==> config.mk <==
export PLATFORM = ihp-sg13g2
export DESIGN_NAME = timing_sequencer
export DESIGN_NICKNAME = d
export VERILOG_FILES = /design/src/rtl/timing_sequencer_pkg.sv /design/src/rtl/timing_sequencer_decoder_n.sv /design/src/rtl/timing_sequencer.sv
export SDC_FILE = /design/constraint.sdc
export NUM_CORES = 1
export LEC_CHECK = 0
export ABC_CLOCK_PERIOD_IN_PS = 1100
export BUFFER_PORTS_ARGS = -buffer_cell sg13g2_buf_2
export CAP_MARGIN = 20
export CORE_AREA = 18 18 81 84
export CTS_CLUSTER_SIZE = 5
export DETAILED_ROUTE_END_ITERATION = 6
export DIE_AREA = 0 0 99 102
export GPL_TIMING_DRIVEN = 1
export PLACE_DENSITY_LB_ADDON = 0.15
export REMOVE_ABC_BUFFERS = 1
export SETUP_SLACK_MARGIN = 0.1
export SLEW_MARGIN = 20
export SYNTH_ARGS = -nofsm -noshare
export SYNTH_HDL_FRONTEND = slang
export SYNTH_SLANG_ARGS = --single-unit
==> constraint.sdc <==
create_clock -name clk -period 1.1 [get_ports clk]
set_clock_uncertainty 0.05 [all_clocks]
set_input_delay 0.11 -clock clk [delete_from_list [all_inputs] [get_ports clk]]
set_output_delay 0.11 -clock clk [all_outputs]
set_load 0.01 [all_outputs]
==> src/rtl/timing_sequencer_pkg.sv <==
// Shared constants and helpers for the timing sequencer.
// Pure declarations: no latency, no flow control.
package timing_sequencer_pkg;

    localparam int SC_WIDTH_DEF = 4;

    function automatic logic [(1<<SC_WIDTH_DEF)-1:0] onehot(input logic [SC_WIDTH_DEF-1:0] v);
        onehot    = '0;
        onehot[v] = 1'b1;
    endfunction

endpackage

==> src/rtl/timing_sequencer_decoder_n.sv <==
// Combinational N-to-2**N one-hot decoder with enable.
// Zero latency; no backpressure (pure logic).
module decoder_n #(
    parameter int N = 4
) (
    input  logic               i_en,
    input  logic [N-1:0]       i_sel,
    output logic [(1<<N)-1:0]  o_dec
);

    always_comb begin
        o_dec = '0;
        if (i_en) begin
            o_dec[i_sel] = 1'b1;
        end
    end

endmodule

==> src/rtl/timing_sequencer.sv <==
// Sequence counter with run flip-flop and registered one-hot T0..T(N-1) decode.
// t_out registered from next-state so it aligns with sc_out; no backpressure.
module timing_sequencer
    import timing_sequencer_pkg::*;
#(
    parameter int SC_WIDTH  = SC_WIDTH_DEF,
    parameter int MAX_COUNT = (1 << SC_WIDTH) - 1
) (
    input  logic                       clk,
    input  logic                       rst_n,
    input  logic                       start,
    input  logic                       stop,
    input  logic                       clr,
    input  logic                       inc,
    input  logic                       load,
    input  logic [SC_WIDTH-1:0]        load_val,
    output logic [SC_WIDTH-1:0]        sc_out,
    output logic [(1<<SC_WIDTH)-1:0]   t_out,
    output logic                       running,
    output logic                       wrap,
    output logic                       load_err
);

    localparam int                 NT      = 1 << SC_WIDTH;
    localparam logic [SC_WIDTH-1:0] MAX_VAL = SC_WIDTH'(MAX_COUNT);

    logic [SC_WIDTH-1:0] r_sc;
    logic                r_run;
    logic [NT-1:0]       r_t;
    logic                r_wrap;
    logic                r_lerr;

    logic [SC_WIDTH-1:0] w_sc_next;
    logic                w_run_next;
    logic                w_wrap_next;
    logic                w_lerr_next;
    logic [NT-1:0]       w_t_next;

    assign w_run_next = stop ? 1'b0 : (start ? 1'b1 : r_run);

    // Increment qualifies on the current run state, so stop+inc still counts.
    always_comb begin
        w_sc_next   = r_sc;
        w_wrap_next = 1'b0;
        w_lerr_next = 1'b0;
        if (clr) begin
            w_sc_next = '0;
        end else if (load) begin
            if (load_val > MAX_VAL) begin
                w_lerr_next = 1'b1;
            end else begin
                w_sc_next = load_val;
            end
        end else if (inc && r_run) begin
            if (r_sc == MAX_VAL) begin
                w_sc_next   = '0;
                w_wrap_next = 1'b1;
            end else begin
                w_sc_next = r_sc + 1'b1;
            end
        end
    end

    decoder_n #(
        .N(SC_WIDTH)
    ) u_dec (
        .i_en  (w_run_next),
        .i_sel (w_sc_next),
        .o_dec (w_t_next)
    );

    always_ff @(posedge clk or negedge rst_n) begin
        if (!rst_n) begin
            r_sc   <= '0;
            r_run  <= 1'b0;
            r_t    <= '0;
            r_wrap <= 1'b0;
            r_lerr <= 1'b0;
        end else begin
            r_sc   <= w_sc_next;
            r_run  <= w_run_next;
            r_t    <= w_t_next;
            r_wrap <= w_wrap_next;
            r_lerr <= w_lerr_next;
        end
    end

    assign sc_out   = r_sc;
    assign t_out    = r_t;
    assign running  = r_run;
    assign wrap     = r_wrap;
    assign load_err = r_lerr;

endmodule

======== Yosys cells after proc, flatten, opt, wreduce, memory -nomap -nowiden ========
Cells that the tools add are included.
storage, ports and cells
  input port bits ......................... 11
  register bits ........................... 22
  word-level logic and storage cells ...... 23
  output and inout bits ................... 23
operators by class
  $add $sub $neg .......................... 1
  order comparisons ....................... 2
  reduce and logical (&&, ||, !) cells .... 2
  multiplexer cells ....................... 13
  equality and inequality tests ........... 1
operators with widths
  cell                                                                count
  two-way mux 16 bit                                                  1
  two-way mux 4 bit                                                   4
  two-way mux 1 bit                                                   7
  less-than comparator 4 x 5 -> 1 bit (second input constant)         1
  adder 4 x 1 -> 4 bit (second input constant)                        1
  demux 1 bit (select 4 bit)                                          1
  equality test 4 bit (second input constant)                         1
  greater-or-equal comparator 4 x 1 -> 1 bit (second input constant)  1
  logical AND 1 bit                                                   2

======== Logic depth before layout (Yosys ltp) ========
Gate-level depths: netlist of run 1.
  depth after elaboration ................. 10
  depth in mapped cells ................... 6
  mapped depth without buffers ............ 5

======== Hierarchy ========
Synthesis of run 1 repeated with hierarchy kept, for this count alone.
second synthesis, totals
  cells, all modules ...................... 73
  area, all modules ....................... 1551.3 µm²
modules (own cells, without submodules)
  module            cells each  instances  sequential area each (µm²)  area an instance (µm²)
  timing_sequencer  50          1          1077.8                      1337.2
  decoder_n         23          1          0.0                         214.1

======== Least setup slack after synthesis of run 1 ========
OpenSTA, ideal clock, no wires.
  kind .................................... register -> register
  from .................................... register r_run (netlist: running)
  to ...................................... register r_t[12] (netlist: t_out[12])
  stages on the path, launching flop included .. 5
  required time ........................... 0.919 ns
  path slack .............................. 0.078 ns
  clock period less this slack ............ 1.022 ns
  data arrival time ....................... 0.841 ns
  library setup time ...................... 0.131 ns
  buffers on the path ..................... 0
  path through ............................ dfrbpq_1 -> nand4_1 -> xnor2_1 -> a22oi_1 -> nor3_1
between the ends
  cells in the longest elaborated chain, start to end .. 9
  elaborated cells between the ends (all ways) .. 12
  those cells by class .................... 2 x order compare; 8 x mux; 2 x reduce/logical
RTL lines
  item                                                                                                                     RTL line                          RTL
  start, declared                                                                                                          timing_sequencer.sv:28            logic r_run;
  start signal, assigned                                                                                                   timing_sequencer.sv:81            r_run <= w_run_next;
  logical AND 1 bit                                                                                                        timing_sequencer.sv:54            end else if (inc && r_run) begin
  two-way mux 4 bit                                                                                                        timing_sequencer.sv:54
  two-way mux 4 bit                                                                                                        timing_sequencer.sv:48            end else if (load) begin
  two-way mux 4 bit                                                                                                        timing_sequencer.sv:46            if (clr) begin
  less-than comparator 4 x 5 -> 1 bit (implied by the code) or greater-or-equal comparator 4 x 1 -> 1 bit (tied branches)  timing_sequencer_decoder_n.sv:14  o_dec[i_sel] = 1'b1;
  logical AND 1 bit (implied by the code)                                                                                  timing_sequencer_decoder_n.sv:14
  two-way mux 1 bit (implied by the code)                                                                                  timing_sequencer_decoder_n.sv:14
  demux 1 bit (select 4 bit)                                                                                               timing_sequencer_decoder_n.sv:14
  two-way mux 16 bit *                                                                                                     timing_sequencer_decoder_n.sv:13  if (i_en) begin
  via u_dec.o_dec[12]                                                                                                      timing_sequencer_decoder_n.sv:8   output logic [(1<<N)-1:0] o_dec
  end signal, assigned                                                                                                     timing_sequencer.sv:82            r_t <= w_t_next;
  end, declared                                                                                                            timing_sequencer.sv:29            logic [NT-1:0] r_t;
The timed path passes the listed nets; every way through them passes the cells marked *.

======== Final worst setup path of run 1 ========
  from .................................... register r_run (netlist: running)
  to ...................................... register r_t[2] (netlist: t_out[2])
The elaborated chain is that of the path after synthesis.

==> impl_metrics.tcl, run 1 <==
set metrics [dict create \
    yosys_register_bits 22 \
    drv_fanout 0 \
    n_tap_cell 0 \
    yosys_warnings 1 \
    grt_setup_unrepaired "yes" \
    grt_antenna_before_repair 0 \
    layout-drive-gt1-share 0.4067 \
    io_buffers 32 \
    route.metal3.wl_mm 1.450 \
    clock-root-buffer "buf_2" \
    htreeDepth 2 \
    insertion_delay_ns 0.19 \
    slew_headroom 0.9078 \
    tightestPinTransition_ns 0.2312 \
    hold_viol_final 0 \
    drt_iter0_drc 83 \
    period_share 0.9886 \
    final_cell_area_sq_mm 0.002342 \
    initial_core_util 0.4348 \
    die_w_um 99 \
    area_growth_pct 34.34 \
    syn_avg_cell_area_sq_um 19.16 \
    clock.fmax_mhz 919.5 \
    routedLengthmetal2_mm 1.862 \
    critPathLaunchType "flip-flop" \
    p_leak_uw 0.1142 \
    postLayoutCoreUtil 0.5842 \
    powerDensity_mw_per_mm2 647.0 \
    drc 0 \
    pin_count 34 \
    die-height_um 102 \
    hold_path_depth 2 \
    vias 836 \
    numCtsBuffers 5 \
    cp_data_arrival_time_ns 1.09 \
    wirelength_mm 3.374 \
    drv_slew 0 \
    vias_per_cell 5.573 \
    antenna_cells 0 \
    cap_viol_max_count 0 \
    final_nets 161 \
    wl_per_cell_um 22.49 \
    place_congestion 0.4940 \
    worstPathRequired_ns 1.10 \
    setup_tns_ns 0 \
    postSynthCellCount 91 \
    grt_max_degree 9 \
    ctsLongestPathBuffers 2 \
    grt-ovfl-total 0 \
    hp-class "in2reg" \
    vdd_ir_drop_max_uv 4691 \
    synth_seq_area_share 0.6181 \
    setup_viol 0 \
    crit_fanout 5 \
    rr_worst_depth 6 \
    wl_metal4_um 52 \
    ant_nets 0 \
    dp_hpwl_mm 2.508 \
    core-area_sq_mm 0.004010 \
    cts_tree "built" \
    top_layer "Metal5" \
    netlist_area_sq_mm 0.001744 \
    dieArea_sq_mm 0.01010 \
    outcome "finished, final reports clean" \
    grt_pass1_vias 870 \
    critPathKind "reg2reg" \
    clock_sinks 22 \
    fp-row-count 17 \
    dr.pass1.iters 6 \
    fin_crit_ns 1.088 \
    endpoint_kind "flip-flop" \
    grt_first_pass_wirelength_mm 5.299 \
    clkTransAtPathRegs_ns 0.07 \
    placed_cell_area_sq_mm 0.002079 \
    grt_usage 0.04839 \
    ys_types 27 \
]
==> flip-flops by register name, indices dropped and copies added (netlist names) <==
| signal | flops |
|---|---|
| running | 1 |
| sc_out | 4 |
| t_out | 16 |
| wrap | 1 |
==> worst max-delay path, cell delays in order (launching register included) <==
cell and delay (ns):
dfrbpq_2 0.22, nand4_1 0.18, buf_2 0.14, nor3_1 0.10, nor4_1 0.07, buf_2 0.10, nor3_1 0.09
==> cell families (layout without fill, tap and decap cells) <==
family,count (synthesis),in the layout,share of synthesized area
flip-flops,22,22,0.6181
AO/OA/AOI/OAI,11,11,0.06552
AND/OR/NAND/NOR,45,45,0.2425
other,1,1,0.004163
XOR/XNOR,1,1,0.008325
buffers and inverters,9,68,0.04058
multiplexers,2,2,0.02081
==> layer usage <==
metal   vias to the layer above  global-route usage
Metal1                      450                   -
Metal2                      374              0.1213
Metal3                       10             0.07655
Metal4                        2                   0
Metal5                        -                   0
==> power breakdown <==
group | switching (uW) | internal [uW] | total, uW
registers | 11.5 | 1100 | 1110
logic | 81.2 | 70.4 | 152
clock network | 156 | 96.3 | 252
==> cells in the mapped netlist <==
| cell type | count | share of area |
|---|---|---|
| a21o_1 | 3 | 0.022 |
| a21oi_1 | 4 | 0.021 |
| a22oi_1 | 2 | 0.012 |
| and2_1 | 2 | 0.010 |
| and3_1 | 1 | 0.0073 |
| and4_1 | 1 | 0.0083 |
| buf_1 | 2 | 0.0083 |
| buf_2 | 2 | 0.010 |
| buf_4 | 1 | 0.0083 |
| dfrbpq_1 | 22 | 0.62 |
| inv_1 | 3 | 0.0094 |
| inv_2 | 1 | 0.0042 |
| mux2_1 | 2 | 0.021 |
| nand2_1 | 1 | 0.0042 |
| nand2b_1 | 3 | 0.016 |
| nand3_1 | 2 | 0.010 |
| nand4_1 | 1 | 0.0062 |
| nor2_1 | 2 | 0.0083 |
| nor2b_1 | 6 | 0.031 |
| nor3_1 | 20 | 0.10 |
| nor4_1 | 2 | 0.012 |
| o21ai_1 | 2 | 0.010 |
| or2_1 | 2 | 0.010 |
| or2_2 | 1 | 0.0062 |
| or3_1 | 1 | 0.0073 |
| tielo | 1 | 0.0042 |
| xnor2_1 | 1 | 0.0083 |
==> area by class of cell <==
type	count	area, sq um
fill	230	1667
timing repair buffer	57	511.7
clock buffer	5	45.36
multi-input combinational	59	656.8
sequential	22	1083
inverter	4	27.22
clock inverter	2	10.89
tie	1	7.258
==> worst paths after layout <==
check,slack [ns],start,to
worst max-delay path,0.01,running,t_out[2]
worst min-delay path,0.04,clr,sc_out[2]
worst max register to register,0.01,running,t_out[2]
worst min register to register,0.34,sc_out[2],wrap
max in group asynchronous,0.59,rst_n,t_out[2]
min in group asynchronous,0.11,rst_n,running
==> cell usage in the layout, fill, tap and decap left out, types with 2 or more instances in the layout <==
master and count:
a21o_1 2, a21oi_1 4, a22oi_1 2, and2_1 2
buf_1 17, buf_2 42, buf_4 2, dfrbpq_1 19
dfrbpq_2 3, inv_1 5, mux2_1 2, nand2b_1 3
nand3_1 2, nor2_1 2, nor2b_1 6, nor3_1 11
nor3_2 9, nor4_1 2, o21ai_1 2, or2_1 2
==> per-stage QoR <==
step           hold WS, ns  std cells  total power (uW)  setup WS [ns]
3_5_place_dp        0.2364        130              1252        0.04840
6_report           0.03674        150              1516        0.01250
2_1_floorplan       0.1159         86              1184        0.07706
4_1_cts            0.02814        145              1516        0.04981
5_1_grt            0.02142        150              1573       -0.06439
3_3_place_gp        0.2381        130              1252        0.04335
==> what timing repair did <==
item / CTS / global route
hold buffers: 0 / 0
pin swaps: 5 / 4
setup buffers: 8 / 5
endpoints found under the setup margin: 16 / 18
gates resized for setup: 14 / 7
Power figures use the tool's default switching activity.
==> inputs of run 2 (changes only) <==
ABC_AREA = 1   (was unset)
==> impl_metrics.tcl, run 2 <==
set metrics [dict create \
    p_leak_uw 0.1225 \
    period_share 0.9461 \
    ctsLongestPathBuffers 2 \
    crit_slowest_cell "dfrbpq_2" \
    ant_nets 0 \
    crit_family "simple AND/OR/NAND/NOR gates" \
    pin_count 34 \
    yosys.area.top_type "dfrbpq_1" \
    cts_tree "built" \
    setup_viol 0 \
    endpoint "t_out[8]" \
    yosys_warnings 1 \
    die-height_um 102 \
    dr.pass1.iters 4 \
    dp_cells 125 \
    drt_iter0_drc 27 \
    vias 698 \
    final_common_cell "buf_2" \
    critPathLaunchType "flip-flop" \
    setup_slack_ns 0.05933 \
    synth_seq_area_share 0.6471 \
    final_cells 138 \
    grt_pass1_vias 734 \
    netlist_area_sq_mm 0.001666 \
    hold_viol_final 0 \
    vdd_ir_drop_max_uv 1823 \
    clockPowerShare 0.173 \
    rrSetupSlack_ns 0.06 \
    layout_common_cells "39 x buf_2, 20 x dfrbpq_1, 13 x nand2_2" \
    powerDensity_mw_per_mm2 699.0 \
    dp_hpwl_mm 2.366 \
    n_tap_cell 0 \
    path_cells "nand2_2 -> nor2b_2 -> nand3_1 -> nand2_2 -> nand2_2 -> nor2b_2 -> nand2_2 -> nor2b_1" \
    ys_types 17 \
    syn_avg_cell_area_sq_um 18.10 \
    grt_setup_unrepaired "yes" \
    route.metal3.wl_mm 1.305 \
    largest_reg_flops 16 \
    crit_fanout 5 \
    yosys_register_bits 22 \
    clkTransAtPathRegs_ns 0.07 \
    placed_cell_area_sq_mm 0.001967 \
    rr_worst_depth 8 \
    cp_num_buf_inv 0 \
    slew_headroom 0.9337 \
    die_w_um 99 \
    timing.critical_path.mode_cell "nand2_2" \
    htreeDepth 2 \
    antenna_cells 0 \
    clock-root-buffer "buf_2" \
    tightestPinTransition_ns 0.1662 \
    final_nets 149 \
    place_congestion 0.5002 \
    endpoint_kind "flip-flop" \
    finalPower_uw 1502 \
    final_cell_area_sq_mm 0.002148 \
    initial_core_util 0.4154 \
    fin_crit_ns 1.041 \
    reg2reg_to "t_out[8]" \
    multi_input_area_sq_um 580.6 \
    hp-class "in2async" \
    preCtsSetupSlack_ns 0.04481 \
    synthDominantCellAreaShare 0.6471 \
    synth-main-ff-cell "dfrbpq_1" \
    drv_fanout 0 \
    cap_viol_max_count 0 \
    p_sw_frac 0.1645 \
    grt_usage 0.04485 \
    register_area_sq_mm 0.001081 \
    wirelength_mm 3.143 \
    grt_first_pass_wirelength_mm 4.780 \
    cp_data_arrival_time_ns 1.06 \
    vias_per_cell 5.058 \
    p_seq_frac 0.738 \
    power.internal_uw 1255 \
    p_comb_frac 0.089 \
    clock.fmax_mhz 960.9 \
    synth_area_leaders "dfrbpq_1 65%, nor2_1 6.1%, nor2b_1 6.0%, nand2_1 4.8%, nand2_2 3.3%" \
    critPathLaunch "running" \
    postSynthCellCount 92 \
    clock_sinks 22 \
    worst-path-stages 8 \
    drv_slew 0 \
    worstPathRequired_ns 1.12 \
    io_buffers 32 \
    wl_metal4_um 26 \
    r2r-start "running" \
    dieArea_sq_mm 0.01010 \
    insertion_delay_ns 0.19 \
    layout-drive-gt1-share 0.4855 \
    fp-row-count 17 \
    critPathKind "reg2reg" \
    routedLengthmetal2_mm 1.811 \
    grt_max_degree 9 \
    wl_per_cell_um 22.78 \
    numCtsBuffers 5 \
    drc 0 \
    grt-ovfl-total 0 \
    grt_antenna_before_repair 0 \
    p_sw_uw 247.0 \
    area_growth_pct 28.98 \
    core-area_sq_mm 0.004010 \
    synth_common_cells "22 x dfrbpq_1, 14 x nor2_1, 11 x nand2_1, 11 x nor2b_1, 8 x inv_1" \
    fillers 252 \
    cpPeakStageDelay_ns 0.23 \
    outcome "finished, final reports clean" \
    synthMostInstantiatedCell "dfrbpq_1" \
]
run 2: timing repair:
| action | 4_1_cts | 5_1_grt |
|---|---|---|
| endpoints found under the hold margin | 2 | 0 |
| resized for setup | 8 | 10 |
| setup endpoints to repair | 16 | 16 |
| pin swaps | 3 | 6 |
| hold buffers | 2 | 0 |
| setup buffers | 0 | 4 |
run 2: routing by layer:
metal	global-route usage	vias up	part of all wire
Metal5	0	-	0
Metal4	0	0	0.0083
Metal1	-	391	-
Metal3	0.06986	9	0.42
Metal2	0.1138	298	0.58
run 2: logic make-up after synthesis:
logic type,after synthesis,synth area share
and+or+nand+nor,53,0.2745
DFF,22,0.6471
buffers and inverters,10,0.03486
AOI/OAI and AO/OA,6,0.03922
other,1,0.004357
run 2: layout make-up:
type / instances / area share
Clock inverter: 2 / 0.005068
Sequential cell: 22 / 0.5034
Clock buffer: 5 / 0.02111
Tie cell: 1 / 0.003378
Inverter: 9 / 0.02449
Multi-Input combinational cell: 59 / 0.2703
Timing Repair Buffer: 40 / 0.1723
run 2: how the worst min path moves through the flow:
| stage | start | to | cells past startpoint |
|---|---|---|---|
| floorplan | clr | wrap | 1 |
| global placement | clr | wrap | 2 |
| detailed placement | clr | wrap | 2 |
| CTS | clr | sc_out[3] | 4 |
| global route | clr | sc_out[3] | 4 |
| finish | rst_n | sc_out[2] | 1 |
run 2: power groups by stage:
stage	logic [uW]	registers, uW	clock network (uW)
2_1_floorplan	55.0	1130	0
3_3_place_gp	113	1130	0
3_5_place_dp	115	1130	0
4_1_cts	123	1110	272
5_1_grt	147	1110	305
6_report	133	1110	260
run 2: through the flow:
step	utilization	hold WS (ns)	setup TNS [ns]
after global placement	0.4905	0.2062	0
after detailed placement	0.4905	0.2037	0
after floorplan	-	0.1159	0
after CTS	0.5190	0.08767	0
final	0.5357	0.1055	0
after global routing	0.5357	0.09319	-0.3166
==> inputs of run 3 (changes only) <==
ABC_CLOCK_PERIOD_IN_PS = 1000   (was 1100)
clock period = 1 ns   (was 1.1 ns; I/O delays follow)
==> impl_metrics.tcl, run 3 (synthesized netlist as in run 2, its figures left out) <==
set metrics [dict create \
    slew_headroom 0.9404 \
    register_area_sq_mm 0.001081 \
    clock.fmax_mhz 955.4 \
    antenna_cells 0 \
    dr.pass1.iters 4 \
    fp-row-count 17 \
    n_tap_cell 0 \
    die_w_um 99 \
    fillers 232 \
    ant_nets 0 \
    dp_hpwl_mm 2.377 \
    rr_worst_depth 8 \
    outcome "finished, violations left" \
    hold_viol_final 1 \
    grt_setup_unrepaired "yes" \
    critPathLaunchType "flip-flop" \
    wl_per_cell_um 22.05 \
    final_nets 152 \
    r2r-start "running" \
    drv_slew 0 \
    io_buffers 32 \
    finalPower_uw 1646 \
    htreeDepth 2 \
    crit_slowest_cell "dfrbpq_2" \
    p_seq_frac 0.741 \
    grt_pass1_vias 733 \
    p_comb_frac 0.086 \
    insertion_delay_ns 0.20 \
    grt_antenna_before_repair 0 \
    postLayoutCoreUtil 0.5385 \
    area_growth_pct 29.63 \
    violations "negative hold slack, negative setup slack" \
    setup_slack_ns -0.04672 \
    drt_iter0_drc 79 \
    dp_cells 128 \
    p_sw_frac 0.1630 \
    dieArea_sq_mm 0.01010 \
    vias 704 \
    layout_common_cells "39 x buf_2, 20 x dfrbpq_1, 10 x nand2_2, 10 x nor2b_1, 9 x nor2_2" \
    vdd_ir_drop_max_uv 5166 \
    hp-class "in2reg" \
    grt_first_pass_wirelength_mm 4.795 \
    grt_max_degree 9 \
    power.internal_uw 1378 \
    layout-drive-gt1-share 0.4823 \
    p_leak_uw 0.1254 \
    cp_data_arrival_time_ns 1.08 \
    p_sw_uw 268.4 \
    clockPowerShare 0.173 \
    place_congestion 0.4994 \
    fin_crit_ns 1.047 \
    hold-path-endpoint "running" \
    die-height_um 102 \
    cts.hold.buffers_added 1 \
    pin_count 34 \
    clkTransAtPathRegs_ns 0.07 \
    tightestPinTransition_ns 0.1494 \
    initial_core_util 0.4154 \
    worstHoldStart "stop" \
    rrSetupSlack_ns -0.05 \
    whs_ns -0.01377 \
    grt-ovfl-total 0 \
    clock_sinks 22 \
    clock-root-buffer "buf_2" \
    critPathKind "reg2reg" \
    endpoint_kind "flip-flop" \
    cts_tree "built" \
    setup_viol 17 \
    crit_fanout 5 \
    largest_reg_flops 16 \
    powerDensity_mw_per_mm2 762.5 \
    wirelength_mm 3.109 \
    core-area_sq_mm 0.004010 \
    final_common_cell "buf_2" \
    ctsLongestPathBuffers 2 \
    final_cells 141 \
    numCtsBuffers 5 \
    preCtsSetupSlack_ns -0.05830 \
    drc 0 \
    vias_per_cell 4.993 \
    path_cells "nand2_2 -> nor2b_2 -> buf_1 -> nand4_1 -> buf_1 -> nor2b_2 -> nand2_2 -> nor2_1" \
    cpPeakStageDelay_ns 0.22 \
    reg2reg_to "t_out[10]" \
    drv_fanout 0 \
    setup_tns_ns -0.5979 \
    cap_viol_max_count 0 \
    period_share 1.047 \
    grt_usage 0.04610 \
    hold_path_depth 2 \
    multi_input_area_sq_um 577.0 \
    worstPathRequired_ns 1.03 \
]
run 3: changes by cell type in the layout (fill, tap and decap cells not counted), sizes merged:
cell | before | now
dlygate4sd3 | 2 | 1
buf | 43 | 47
run 3: power by group through the flow:
stage,clock [uW],combinational (uW),sequential [uW]
2_1_floorplan,0,60.4,1240
3_3_place_gp,0,126,1240
3_5_place_dp,0,128,1240
4_1_cts,298,135,1220
5_1_grt,334,159,1220
6_report,284,141,1220
run 3: through the flow:
stage | area (sq um) | hold slack, ns
finish | 2159 | -0.01377
global placement | 1989 | 0.1965
detailed placement | 1989 | 0.1931
CTS | 2107 | -0.02368
floorplan | 1658 | 0.1059
global route | 2159 | -0.03645
run 3: worst max-delay path: cells and delay by family, from the launching register on:
family	cells	cell delay (ns)
DFF	1	0.22
and+or+nand+nor	6	0.47
buffers and inverters	2	0.19
run 3: repair_timing:
action                     CTS  global route
setup buffers                2             3
resized for setup           10             9
pin swaps                    4             6
setup endpoints to repair   16            19
hold endpoints to repair     2             1
run 3: area by class of cell:
class / count / area share
inverters: 9 / 0.02521
flip-flops and latches: 22 / 0.5008
multi-input cells: 59 / 0.2672
repair buffers: 43 / 0.1773
clock inverters: 2 / 0.005042
tie cells: 1 / 0.003361
clock buffers: 5 / 0.02101
run 3: how the worst max path moves through the flow:
stage                endpoint  slack [ns]      start
finish              t_out[10]       -0.05    running
global route        t_out[13]       -0.15    running
CTS                 t_out[14]       -0.02    running
detailed placement   t_out[1]       -0.06    running
global placement     t_out[0]       -0.02  sc_out[0]
floorplan            t_out[1]        0.07    running
run 3: routing by layer:
metal	wire [um]	part of all wire	track usage	vias up
Metal5	0	0	0	-
Metal4	26	0.0084	0	0
Metal2	1789	0.58	0.1236	298
Metal3	1293	0.42	0.06652	7
Metal1	-	-	-	399
